--- src/rtl/command_controller_if.sv ---
// Bundles the UART byte stream, register file and transmit FIFO signals
// seen by command_controller; master is the controller side.
interface command_controller_if #(
  parameter int DATA_WIDTH    = 8,
  parameter int ADDRESS_WIDTH = 4
);
  logic [DATA_WIDTH-1:0]    rx_data;
  logic                     rx_valid;
  logic [ADDRESS_WIDTH-1:0] rf_address;
  logic                     rf_write_enable;
  logic [DATA_WIDTH-1:0]    rf_write_data;
  logic                     rf_read_enable;
  logic [DATA_WIDTH-1:0]    rf_read_data;
  logic                     rf_read_data_valid;
  logic                     tx_full;
  logic [DATA_WIDTH-1:0]    tx_data;
  logic                     tx_valid;
  logic                     frame_error;
  logic                     busy;

  modport master (
    input  rx_data, rx_valid, rf_read_data, rf_read_data_valid, tx_full,
    output rf_address, rf_write_enable, rf_write_data, rf_read_enable,
           tx_data, tx_valid, frame_error, busy
  );

  modport slave (
    output rx_data, rx_valid, rf_read_data, rf_read_data_valid, tx_full,
    input  rf_address, rf_write_enable, rf_write_data, rf_read_enable,
           tx_data, tx_valid, frame_error, busy
  );
endinterface

--- src/rtl/command_controller.sv ---
// Decodes UART command bytes (write: op,addr,data / read: op,addr) into
// register file accesses and returns read data through the transmit FIFO.
module command_controller #(
  parameter int                    DATA_WIDTH    = 8,
  parameter int                    ADDRESS_WIDTH = 4,
  parameter logic [DATA_WIDTH-1:0] WRITE_COMMAND = 8'hAA,
  parameter logic [DATA_WIDTH-1:0] READ_COMMAND  = 8'hBB
) (
  input logic                  clk,
  input logic                  reset,
  command_controller_if.master bus
);

  typedef enum logic [2:0] {
    IDLE,
    WR_ADDR,
    WR_DATA,
    RD_ADDR,
    RD_ISSUE,
    RD_WAIT,
    TX_SEND
  } state_t;

  state_t state;

  logic addr_out_of_range;
  assign addr_out_of_range = (bus.rx_data >> ADDRESS_WIDTH) != '0;

  // busy is assigned next to every state change so it tracks state exactly
  // while still coming straight from a flop.
  always_ff @(posedge clk or negedge reset) begin
    if (!reset) begin
      state               <= IDLE;
      bus.rf_address      <= '0;
      bus.rf_write_data   <= '0;
      bus.rf_write_enable <= 1'b0;
      bus.rf_read_enable  <= 1'b0;
      bus.tx_data         <= '0;
      bus.tx_valid        <= 1'b0;
      bus.frame_error     <= 1'b0;
      bus.busy            <= 1'b0;
    end else begin
      bus.rf_write_enable <= 1'b0;
      bus.rf_read_enable  <= 1'b0;
      bus.tx_valid        <= 1'b0;
      bus.frame_error     <= 1'b0;
      case (state)
        IDLE: begin
          if (bus.rx_valid) begin
            if (bus.rx_data == WRITE_COMMAND) begin
              state    <= WR_ADDR;
              bus.busy <= 1'b1;
            end else if (bus.rx_data == READ_COMMAND) begin
              state    <= RD_ADDR;
              bus.busy <= 1'b1;
            end else begin
              bus.frame_error <= 1'b1;
            end
          end
        end
        WR_ADDR, RD_ADDR: begin
          if (bus.rx_valid) begin
            if (addr_out_of_range) begin
              bus.frame_error <= 1'b1;
              state           <= IDLE;
              bus.busy        <= 1'b0;
            end else begin
              bus.rf_address <= bus.rx_data[ADDRESS_WIDTH-1:0];
              state          <= (state == WR_ADDR) ? WR_DATA : RD_ISSUE;
            end
          end
        end
        WR_DATA: begin
          if (bus.rx_valid) begin
            bus.rf_write_data   <= bus.rx_data;
            bus.rf_write_enable <= 1'b1;
            state               <= IDLE;
            bus.busy            <= 1'b0;
          end
        end
        RD_ISSUE: begin
          bus.frame_error    <= bus.rx_valid;
          bus.rf_read_enable <= 1'b1;
          state              <= RD_WAIT;
        end
        RD_WAIT: begin
          bus.frame_error <= bus.rx_valid;
          if (bus.rf_read_data_valid) begin
            bus.tx_data <= bus.rf_read_data;
            state       <= TX_SEND;
          end
        end
        TX_SEND: begin
          bus.frame_error <= bus.rx_valid;
          if (!bus.tx_full) begin
            bus.tx_valid <= 1'b1;
            state        <= IDLE;
            bus.busy     <= 1'b0;
          end
        end
        default: begin
          state    <= IDLE;
          bus.busy <= 1'b0;
        end
      endcase
    end
  end

endmodule

--- src/flat_wrapper.sv ---
// flat-port wrapper written by rule: the top's interface ports become plain ports
module command_controller_flat 
#(
  parameter int                    DATA_WIDTH    = 8,
  parameter int                    ADDRESS_WIDTH = 4,
  parameter logic [DATA_WIDTH-1:0] WRITE_COMMAND = 8'hAA,
  parameter logic [DATA_WIDTH-1:0] READ_COMMAND  = 8'hBB
)
  (clk, reset, bus_rx_data, bus_rx_valid, bus_rf_read_data, bus_rf_read_data_valid, bus_tx_full, bus_rf_address, bus_rf_write_enable, bus_rf_write_data, bus_rf_read_enable, bus_tx_data, bus_tx_valid, bus_frame_error, bus_busy);
  command_controller_if #(.DATA_WIDTH(DATA_WIDTH), .ADDRESS_WIDTH(ADDRESS_WIDTH)) bus_i ();
  input logic clk;
  input logic reset;
  input wire logic [$bits(bus_i.rx_data)-1:0] bus_rx_data;
  input wire logic [$bits(bus_i.rx_valid)-1:0] bus_rx_valid;
  input wire logic [$bits(bus_i.rf_read_data)-1:0] bus_rf_read_data;
  input wire logic [$bits(bus_i.rf_read_data_valid)-1:0] bus_rf_read_data_valid;
  input wire logic [$bits(bus_i.tx_full)-1:0] bus_tx_full;
  output wire logic [$bits(bus_i.rf_address)-1:0] bus_rf_address;
  output wire logic [$bits(bus_i.rf_write_enable)-1:0] bus_rf_write_enable;
  output wire logic [$bits(bus_i.rf_write_data)-1:0] bus_rf_write_data;
  output wire logic [$bits(bus_i.rf_read_enable)-1:0] bus_rf_read_enable;
  output wire logic [$bits(bus_i.tx_data)-1:0] bus_tx_data;
  output wire logic [$bits(bus_i.tx_valid)-1:0] bus_tx_valid;
  output wire logic [$bits(bus_i.frame_error)-1:0] bus_frame_error;
  output wire logic [$bits(bus_i.busy)-1:0] bus_busy;
  assign bus_i.rx_data = bus_rx_data;
  assign bus_i.rx_valid = bus_rx_valid;
  assign bus_i.rf_read_data = bus_rf_read_data;
  assign bus_i.rf_read_data_valid = bus_rf_read_data_valid;
  assign bus_i.tx_full = bus_tx_full;
  assign bus_rf_address = bus_i.rf_address;
  assign bus_rf_write_enable = bus_i.rf_write_enable;
  assign bus_rf_write_data = bus_i.rf_write_data;
  assign bus_rf_read_enable = bus_i.rf_read_enable;
  assign bus_tx_data = bus_i.tx_data;
  assign bus_tx_valid = bus_i.tx_valid;
  assign bus_frame_error = bus_i.frame_error;
  assign bus_busy = bus_i.busy;
  command_controller #(.DATA_WIDTH(DATA_WIDTH), .ADDRESS_WIDTH(ADDRESS_WIDTH), .WRITE_COMMAND(WRITE_COMMAND), .READ_COMMAND(READ_COMMAND)) u_core (.clk(clk), .reset(reset), .bus(bus_i));
endmodule
--- config.mk ---
export PLATFORM = asap7
export DESIGN_NAME = command_controller_flat
export DESIGN_NICKNAME = d
export VERILOG_FILES = /design/src/rtl/command_controller_if.sv /design/src/rtl/command_controller.sv /design/src/flat_wrapper.sv
export SDC_FILE = /design/constraint.sdc
export NUM_CORES = 1
export LEC_CHECK = 0
export ABC_AREA = 1
export ABC_CLOCK_PERIOD_IN_PS = 252
export BUFFER_PORTS_ARGS = -buffer_cell BUFx3_ASAP7_75t_R
export CAP_MARGIN = 15
export CELL_PAD_IN_SITES_DETAIL_PLACEMENT = 1
export CELL_PAD_IN_SITES_GLOBAL_PLACEMENT = 1
export CORE_ASPECT_RATIO = 1.4
export CORE_MARGIN = 2
export CORE_UTILIZATION = 37
export CORNER = TC
export DETAILED_ROUTE_END_ITERATION = 8
export PLACE_DENSITY = 0.86
export SKIP_LAST_GASP = 1
export SYNTH_ARGS = -nofsm -noshare
export SYNTH_HDL_FRONTEND = slang
export SYNTH_SLANG_ARGS = --single-unit
--- constraint.sdc ---
# times in ps, capacitances in fF
create_clock -name clk -period 252 [get_ports clk]
set_input_delay 12.6 -clock clk [delete_from_list [all_inputs] [get_ports clk]]
set_output_delay 12.6 -clock clk [all_outputs]
set_load 2 [all_outputs]
## Word level (Yosys, flattened, before mapping)

Index checks and enable logic that the tools add are counted.

| word-level totals | value |
|---|---|
| flip-flop bits (word level) | 28 |
| bits in latches | 0 |
| RAM bits | 0 |
| bits in read-only memories | 0 |
| bits of input ports | 21 |
| logic and storage cells | 65 |
| memories kept | 0 |

| operators by class | value |
|---|---|
| add/sub/neg operators | 0 |
| multipliers | 0 |
| div/mod/pow operators | 0 |
| magnitude comparators | 0 |
| equal/unequal tests | 15 |
| shift operators | 0 |
| muxes and demuxes | 29 |
| bitwise logic cells | 2 |
| reductions and logical operators | 10 |

Operators with widths:

| operator | number |
|---|---|
| 2-to-1 mux 3 bit | 9 |
| case mux 3 bit (6 select lines) | 1 |
| 2-to-1 mux 1 bit | 17 |
| == test 8 bit (second input constant) | 2 |
| != test 2 bit (second input constant) | 5 |
| == test 3 bit (second input constant) | 3 |
| nonzero test 8 bit | 1 |
| AND reduction 7 bit | 1 |
| == test 3 x 2 -> 1 bit (second input constant) | 2 |
| AND reduction 6 bit | 1 |
| case mux 1 bit (5 select lines) | 1 |
| AND reduction 2 bit | 2 |
| OR reduction 2 bit | 2 |
| == test 3 x 1 -> 1 bit (second input constant) | 1 |
| zero test 3 bit | 1 |
| != test 3 x 1 -> 1 bit (second input constant) | 1 |
| case mux 1 bit (3 select lines) | 1 |
| AND reduction 3 bit | 1 |
| OR reduction 3 bit | 1 |
| != test 2 x 1 -> 1 bit (second input constant) | 1 |
| inverter 1 bit | 2 |

## Logic depth before layout (Yosys ltp)

Gate-level depths: netlist of run 1.

| logic depth | value |
|---|---|
| depth after elaboration | 5 |
| gate-level depth with buffers | 9 |
| gate-level depth less buffers | 9 |

## Worst setup path after synthesis of run 1

OpenSTA, ideal clock, no wires.

| timing path | value |
|---|---|
| path kind | reg2reg |
| start | register u_core.state[2] |
| end | register, netlist name u_core.bus.busy |
| library setup time | 22.7 ps |
| data arrival time | 228.2 ps |
| data required time | 229.3 ps |
| path slack | 1.1 ps |
| cell stages (with the launch flop) | 9 |
| buffers on the path | 0 |
| clock period less this slack | 250.9 ps |
| cell sequence | DFFASRHQNx1 INVx4 NOR2x1 INVx1 OAI21x1 INVx2 OAI21x1 OR3x1 NAND2x1 |

| on the way | value |
|---|---|
| longest elaborated chain between the ends | 4 |
| elaborated cells between the ends (all ways) | 18 |
| classes of those cells | 12 x eq/ne; 1 x mux; 1 x bitwise; 4 x reduce/logical |

Ends and longest elaborated chain:

| what | RTL line | text |
|---|---|---|
| start: declaration | command_controller.sv:24 | `state_t state;` |
| start signal: assignment | command_controller.sv:69 | `state <= (state == WR_ADDR) ? WR_DATA : RD_ISSUE;` |
| == test 3 x 2 -> 1 bit, or another cell as far along | command_controller.sv:47 | `case (state)` |
| OR reduction 2 bit, on equally long branches | - |  |
| != test 2 x 1 -> 1 bit (no source line), or another cell as far along | - |  |
| AND reduction 7 bit (no source line) | - |  |

Several ways; a longest one is shown, not always the timed one.
A chain may end at the register's enable or synchronous reset.

## Worst setup path after layout of run 1

| timing path | value |
|---|---|
| start | register u_core.state[0] |
| end | register, netlist name u_core.bus.busy |

| on the way | value |
|---|---|
| longest elaborated chain between the ends | 4 |
| elaborated cells between the ends (all ways) | 18 |
| classes of those cells | 12 x eq/ne; 1 x mux; 1 x bitwise; 4 x reduce/logical |

Ends and longest elaborated chain:

| what | RTL line |
|---|---|
| == test 3 x 2 -> 1 bit, or another cell as far along | command_controller.sv:47 |
| OR reduction 2 bit, on equally long branches | - |
| != test 2 x 1 -> 1 bit (no source line), or another cell as far along | - |
| AND reduction 7 bit (no source line) | - |

Several ways; a longest one is shown, not always the timed one.

==> results of run 1 <==
state kept, by name, summed over array words and instances (netlist names):
name,count
u_core.bus.tx_valid,1
u_core.bus.rf_write_enable,1
u_core.bus.rf_read_enable,1
u_core.bus.rf_address,4
u_core.bus.busy,1
u_core.bus.rf_write_data,8
u_core.state,3
u_core.bus.tx_data,8
u_core.bus.frame_error,1
Yosys cell counts (all sizes together):
| master | number |
|---|---|
| DFFASRHQN | 28 |
| OR3 | 1 |
| OA211 | 1 |
| BUF | 5 |
| OAI21 | 7 |
| NOR2 | 16 |
| AND3 | 20 |
| NAND3 | 1 |
| AND2 | 4 |
| INV | 41 |
| OA21 | 5 |
| AO21 | 16 |
| AOI21 | 4 |
| TIEHI | 1 |
| NAND2 | 21 |
per-stage QoR:
stage	setup slack (ps)	area, um2	power, mW	cells	util [%]
6_report	6.52	32.4	0.602	346	55.6
5_1_grt	-1.26	32.4	0.629	346	55.6
4_1_cts	2.89	32.2	0.605	344	55.3
3_5_place_dp	10.1	29.5	0.550	307	50.7
3_3_place_gp	14.2	29.5	0.545	307	50.7
2_1_floorplan	1.10	23.9	0.448	198	-
routing by layer:
| metal | wire length [um] | part of all wire (%) | global-route usage (%) |
|---|---|---|---|
| M6 | 0 | 0 | 0 |
| M4 | 30 | 5.4 | 0.863 |
| M3 | 309 | 55 | 11.6 |
| M7 | 0 | 0 | 0 |
| M2 | 183 | 33 | 8.71 |
| M5 | 35 | 6.3 | 2.04 |
where the power goes:
part / switching, mW / total (mW) / internal (mW)
clock network: 0.0366 / 0.0491 / 0.0126
registers: 0.0256 / 0.218 / 0.192
logic: 0.174 / 0.335 / 0.162
layout make-up:
cell class	count	area (um2)
timing repair buffer	84	6.97
tie	28	1.22
inverter	41	1.90
tap	66	1.92
fill	454	25.8
multi-input combinational	96	9.54
clock buffer	3	0.219
sequential	28	10.6
critical path, delay by kind of cell (launching register included):
family          cells  cell delay [ps]
buf+inv             1               27
simple gates        2               52
compound gates      3               61
flops               1               92
timing repair:
item | CTS | global route
gates resized for setup | 0 | 0
endpoints found under the setup margin | 0 | 3
hold buffers | 34 | 0
endpoints found under the hold margin | 50 | 0
setup buffers | 0 | 2
worst paths after layout:
path	start	endpoint	slack, ps	cells past startpoint
setup reg to reg	u_core.state[0]	u_core.bus.busy	7	6
hold / removal	reset	u_core.bus.rf_write_data[3]	1	3
min in group clk	bus_rx_data[6]	u_core.bus.rf_write_data[6]	5	4
max in group asynchronous	reset	u_core.bus.rf_write_data[5]	219	3
hold reg to reg	u_core.bus.busy	u_core.bus.busy	65	3
setup / recovery	u_core.state[0]	u_core.bus.busy	7	6
layout by cell type (no fill, tap or decap), types with 2 or more instances in the layout:
master / netlist / layout
DFFASRHQNx1: 28 / 28
AO21x1: 16 / 16
INVx1: 37 / 37
OAI21x1: 7 / 7
NAND2x1: 17 / 17
NOR2x2: 4 / 4
TIEHIx1: 1 / 28
OA21x2: 5 / 5
BUFx3: 1 / 48
NOR2x1: 12 / 12
AND3x1: 19 / 19
NAND2x2: 4 / 4
AND2x2: 3 / 3
BUFx2: 2 / 37
BUFx6f: 1 / 2
INVx2: 2 / 2
AOI21x1: 4 / 4
logic make-up after synthesis:
| group | synth area share [%] |
|---|---|
| DFF | 46.7 |
| and+or+nand+nor | 27.4 |
| other | 0.192 |
| buffers and inverters | 11.2 |
| AOI/OAI and AO/OA | 14.6 |
==> results.json, run 1 <==
{
  "status": "finished, final reports clean",
  "max_stage_delay_ps": 92,
  "required_ps": 291,
  "slew_headroom_pct": 62.9,
  "fp.dieArea_um2": 141,
  "p_leak_nw": 24.4,
  "drt_iter0_drc": 38,
  "post-route-period-util_pct": 97.4,
  "clockRootBuffer": "BUFx2",
  "firstDrtPassIters": 4,
  "arrival_ps": 285,
  "p_per_area_nw_per_um2": 18600,
  "avgSynthCellArea_um2": 0.133,
  "netlist_area_um2": 22.7,
  "hp-class": "input port to asynchronous set/reset pin",
  "ys_warn_count": 1,
  "grt_max_degree": 29,
  "drc_errors": 0,
  "critical_path.max_fanout": 6,
  "num_vias": 1762,
  "top_level_ports": 46,
  "path_class": "flop to flop",
  "finalHoldViolations": 0,
  "area_delta_synth_final_pct": 42.5,
  "nets": 303,
  "via_per_inst": 5.09,
  "die_x_um": 10.6,
  "layout_min_cycle_time_ps": 245,
  "antenna_cells": 0,
  "port_buffers": 45,
  "track_usage_pct": 4.85,
  "path_cells": "AND3x4, OAI21x1, OAI21x1, BUFx3, OAI21x1, NAND2x1",
  "clock_latency_ps": 50,
  "setup_viol": 0,
  "post_route_cells_drive_above_1_share_pct": 39.3,
  "grt_first_pass_wirelength_um": 894,
  "drv_cap": 0,
  "tightest_slew_ps": 119,
  "antenna_left": 0,
  "crit_path_end_kind": "flop",
  "overflow": 0,
  "ir_drop_mv": 3.20,
  "grt_pass1_vias": 1830,
  "wirelength_um": 558,
  "core_area_um2": 58.2,
  "synth.ff_latch_count": 28,
  "gp_congestion": 0.519,
  "cts_sinks": 28,
  "ys_seq_area_share_pct": 46.7,
  "fin_skew_ps": 5.03,
  "netlist.area_leader.share_pct": 46.7,
  "start_util_pct": 39.0,
  "crit_slowest_cell": "DFFASRHQNx1",
  "die_h_um": 13.3,
  "avgRoutedWirePerCell_um": 1.61,
  "cts_tree": "built",
  "synth_top_cell_by_area": "DFFASRHQNx1",
  "ctsHtreeMaxLevel": 1,
  "crit_path_start_kind": "flop",
  "cp_common_cell": "OAI21x1",
  "numCtsBuffers": 3,
  "holdWs_ps": 1.29,
  "syn_inst": 171,
  "dpl.hpwl_um": 425,
  "fin_setup_tns_ps": 0,
  "fp-row-count": 33,
  "slew_violations": 0,
  "clock.fmax_mhz": 4070,
  "clk_pin_slew_worst_paths_ps": 45,
  "netlist_top_cells_area": "DFFASRHQNx1 (47%), AND3x1 (7.3%), INVx1 (7.1%)",
  "clk_path_buf_depth": 2,
  "ys_types": 25
}
Note: power is estimated with default switching activity, not from simulation.
==> run 2: changes to the inputs <==
--- a/config.mk
+++ b/config.mk
@@ -7,15 +7,16 @@
 export LEC_CHECK = 0
 export ABC_AREA = 1
 export ABC_CLOCK_PERIOD_IN_PS = 252
-export BUFFER_PORTS_ARGS = -buffer_cell BUFx3_ASAP7_75t_R
+export BUFFER_PORTS_ARGS = -buffer_cell BUFx2_ASAP7_75t_R
 export CAP_MARGIN = 15
 export CELL_PAD_IN_SITES_DETAIL_PLACEMENT = 1
 export CELL_PAD_IN_SITES_GLOBAL_PLACEMENT = 1
 export CORE_ASPECT_RATIO = 1.4
-export CORE_MARGIN = 2
+export CORE_MARGIN = 1.2
 export CORE_UTILIZATION = 37
 export CORNER = TC
 export DETAILED_ROUTE_END_ITERATION = 8
+export GPL_TIMING_DRIVEN = 0
 export PLACE_DENSITY = 0.86
 export SKIP_LAST_GASP = 1
 export SYNTH_ARGS = -nofsm -noshare
==> run 2 against run 1 <==
  * The run now ends with negative hold slack unresolved
  * Non-clock buffer count rose by 4
  * Setup slack got worse by 2.5 ps
  * Critical path depth rose by 3
  * Power barely moved
  * Flip-flop and latch count did not move
  * Die area fell by 25%
  * First-iteration DRC count fell by 26%
  * Critical endpoint unchanged
  * Largest power group unchanged
  * Highest routed layer unchanged
==> results.json, run 2 (same netlist as run 1, synthesis figures left out) <==
{
  "clockRootBuffer": "BUFx2",
  "pre_cts_ws_ps": -16.2,
  "clk_pin_slew_worst_paths_ps": 50,
  "mostFrequentLayoutCells": "BUFx2 (82), INVx1 (37), DFFASRHQNx1 (28), TIEHIx1 (28), AND3x1 (19)",
  "clock.fmax_mhz": 4030,
  "p_leak_nw": 23.4,
  "grt_first_pass_wirelength_um": 832,
  "violations": "negative hold slack",
  "grt_max_degree": 29,
  "area_delta_synth_final_pct": 42.1,
  "path_class": "flop to flop",
  "dr_wl_m4_um": 26,
  "setup_ws_ps": 3.99,
  "top_level_ports": 46,
  "crit_slowest_cell": "DFFASRHQNx1",
  "hp-class": "input port to asynchronous set/reset pin",
  "status": "complete, but fails checks",
  "drc_errors": 0,
  "crit_path_start_kind": "flop",
  "cts_tree": "built",
  "fp-row-count": 33,
  "numCtsBuffers": 3,
  "path_cells": "BUFx6f, INVx5, NOR2x1, INVx1, OAI21x1, INVx2, OAI21x1, OR3x1, NAND2x1",
  "crit_path_end_kind": "flop",
  "grt_pass1_vias": 1857,
  "overflow": 0,
  "fin_skew_ps": 6.06,
  "track_usage_pct": 6.15,
  "antenna_cells": 0,
  "critical_path.max_fanout": 5,
  "num_vias": 1795,
  "fillers": 453,
  "slew_headroom_pct": 61.4,
  "core_area_um2": 58.2,
  "wl_m3_um": 284,
  "via_per_inst": 5.11,
  "post_route_cells_drive_above_1_share_pct": 40.4,
  "clk_path_buf_depth": 2,
  "finalHoldViolations": 3,
  "antenna_left": 0,
  "slew_violations": 0,
  "p_per_area_nw_per_um2": 18700,
  "holdWs_ps": -0.466,
  "post-route-util_pct": 55.5,
  "reg_top3": "u_core.bus.rf_write_data x8, u_core.bus.tx_data x8, u_core.bus.rf_address x4",
  "firstDrtPassIters": 2,
  "fp.dieArea_um2": 105,
  "cp_common_cell": "OAI21x1",
  "avgRoutedWirePerCell_um": 1.48,
  "post-route-period-util_pct": 98.4,
  "cts_sinks": 28,
  "wirelength_um": 520,
  "required_ps": 288,
  "layout_min_cycle_time_ps": 248,
  "tightest_slew_ps": 123,
  "die_h_um": 11.7,
  "die_x_um": 9.02,
  "arrival_ps": 284,
  "wl_m2_um": 179,
  "r2r_slack_ps": 4,
  "ctsHtreeMaxLevel": 1,
  "drv_cap": 0,
  "port_buffers": 44,
  "ir_drop_mv": 3.72,
  "gp_congestion": 0.513,
  "clock_latency_ps": 53,
  "max_stage_delay_ps": 69,
  "start_util_pct": 39.0,
  "nets": 307,
  "mostFrequentLayoutCell": "BUFx2",
  "drt_iter0_drc": 28,
  "dpl.hpwl_um": 361,
  "fin_setup_tns_ps": 0,
  "finalPower_uw": 603,
  "setup_viol": 0
}
-- run 2: area by class of cell --
type | count | area (um2) | area share [%]
sequential | 28 | 10.6 | 32.9
multi-input combinational | 96 | 9.54 | 29.5
timing repair buffer | 83 | 6.20 | 19.2
tap | 66 | 1.92 | 5.96
inverter | 41 | 1.91 | 5.91
tie | 28 | 1.22 | 3.79
buffer | 5 | 0.612 | 1.90
clock buffer | 3 | 0.219 | 0.677
clock inverter | 1 | 0.0729 | 0.226
-- run 2: metal layers --
layer | part of all wire (%) | up-vias | GRT usage (%)
M3 | 55 | 77 | 13.9
M6 | 0 | 0 | 0
M1 | - | 721 | -
M7 | 0 | - | 0
M4 | 5.0 | 31 | 1.40
M2 | 34 | 966 | 11.5
M5 | 5.8 | 0 | 2.86
-- run 2: path summary, 6_finish.rpt --
| kind | cells after the start | start | end |
|---|---|---|---|
| setup / recovery | 9 | u_core.state[2] | u_core.bus.busy |
| hold / removal | 3 | reset | u_core.bus.rf_address[2] |
| setup reg to reg | 9 | u_core.state[2] | u_core.bus.busy |
| hold reg to reg | 3 | u_core.bus.busy | u_core.bus.busy |
| max in group asynchronous | 3 | reset | u_core.bus.busy |
| min in group clk | 3 | bus_rf_read_data_valid | u_core.bus.tx_data[1] |
-- run 2: repair_timing --
action                                 CTS  global route
hold buffers                            33             0
endpoints found under the hold margin   50             0
cloned                                   0             0
setup endpoints to repair               12             2
pin swaps                                0             2
gates resized for setup                  0             2
setup buffers                            2             4
-- run 2: critical path: cells and delay by family, from the launching register on --
| family | cells | cell delay, ps |
|---|---|---|
| flops | 1 | 69 |
| compound gates | 2 | 39 |
| buf+inv | 4 | 61 |
| simple gates | 3 | 58 |
-- run 2: through the flow --
stage	cell area, um2	instances
after floorplan	23.9	198
after global placement	29.0	308
after detailed placement	29.0	308
after CTS	32.0	347
after global routing	32.3	351
final	32.3	351
-- run 2: power by group --
part / internal [mW] / total [mW] / switching (mW)
clock: 0.0142 / 0.0545 / 0.0403
combinational: 0.158 / 0.336 / 0.177
sequential: 0.192 / 0.213 / 0.0203
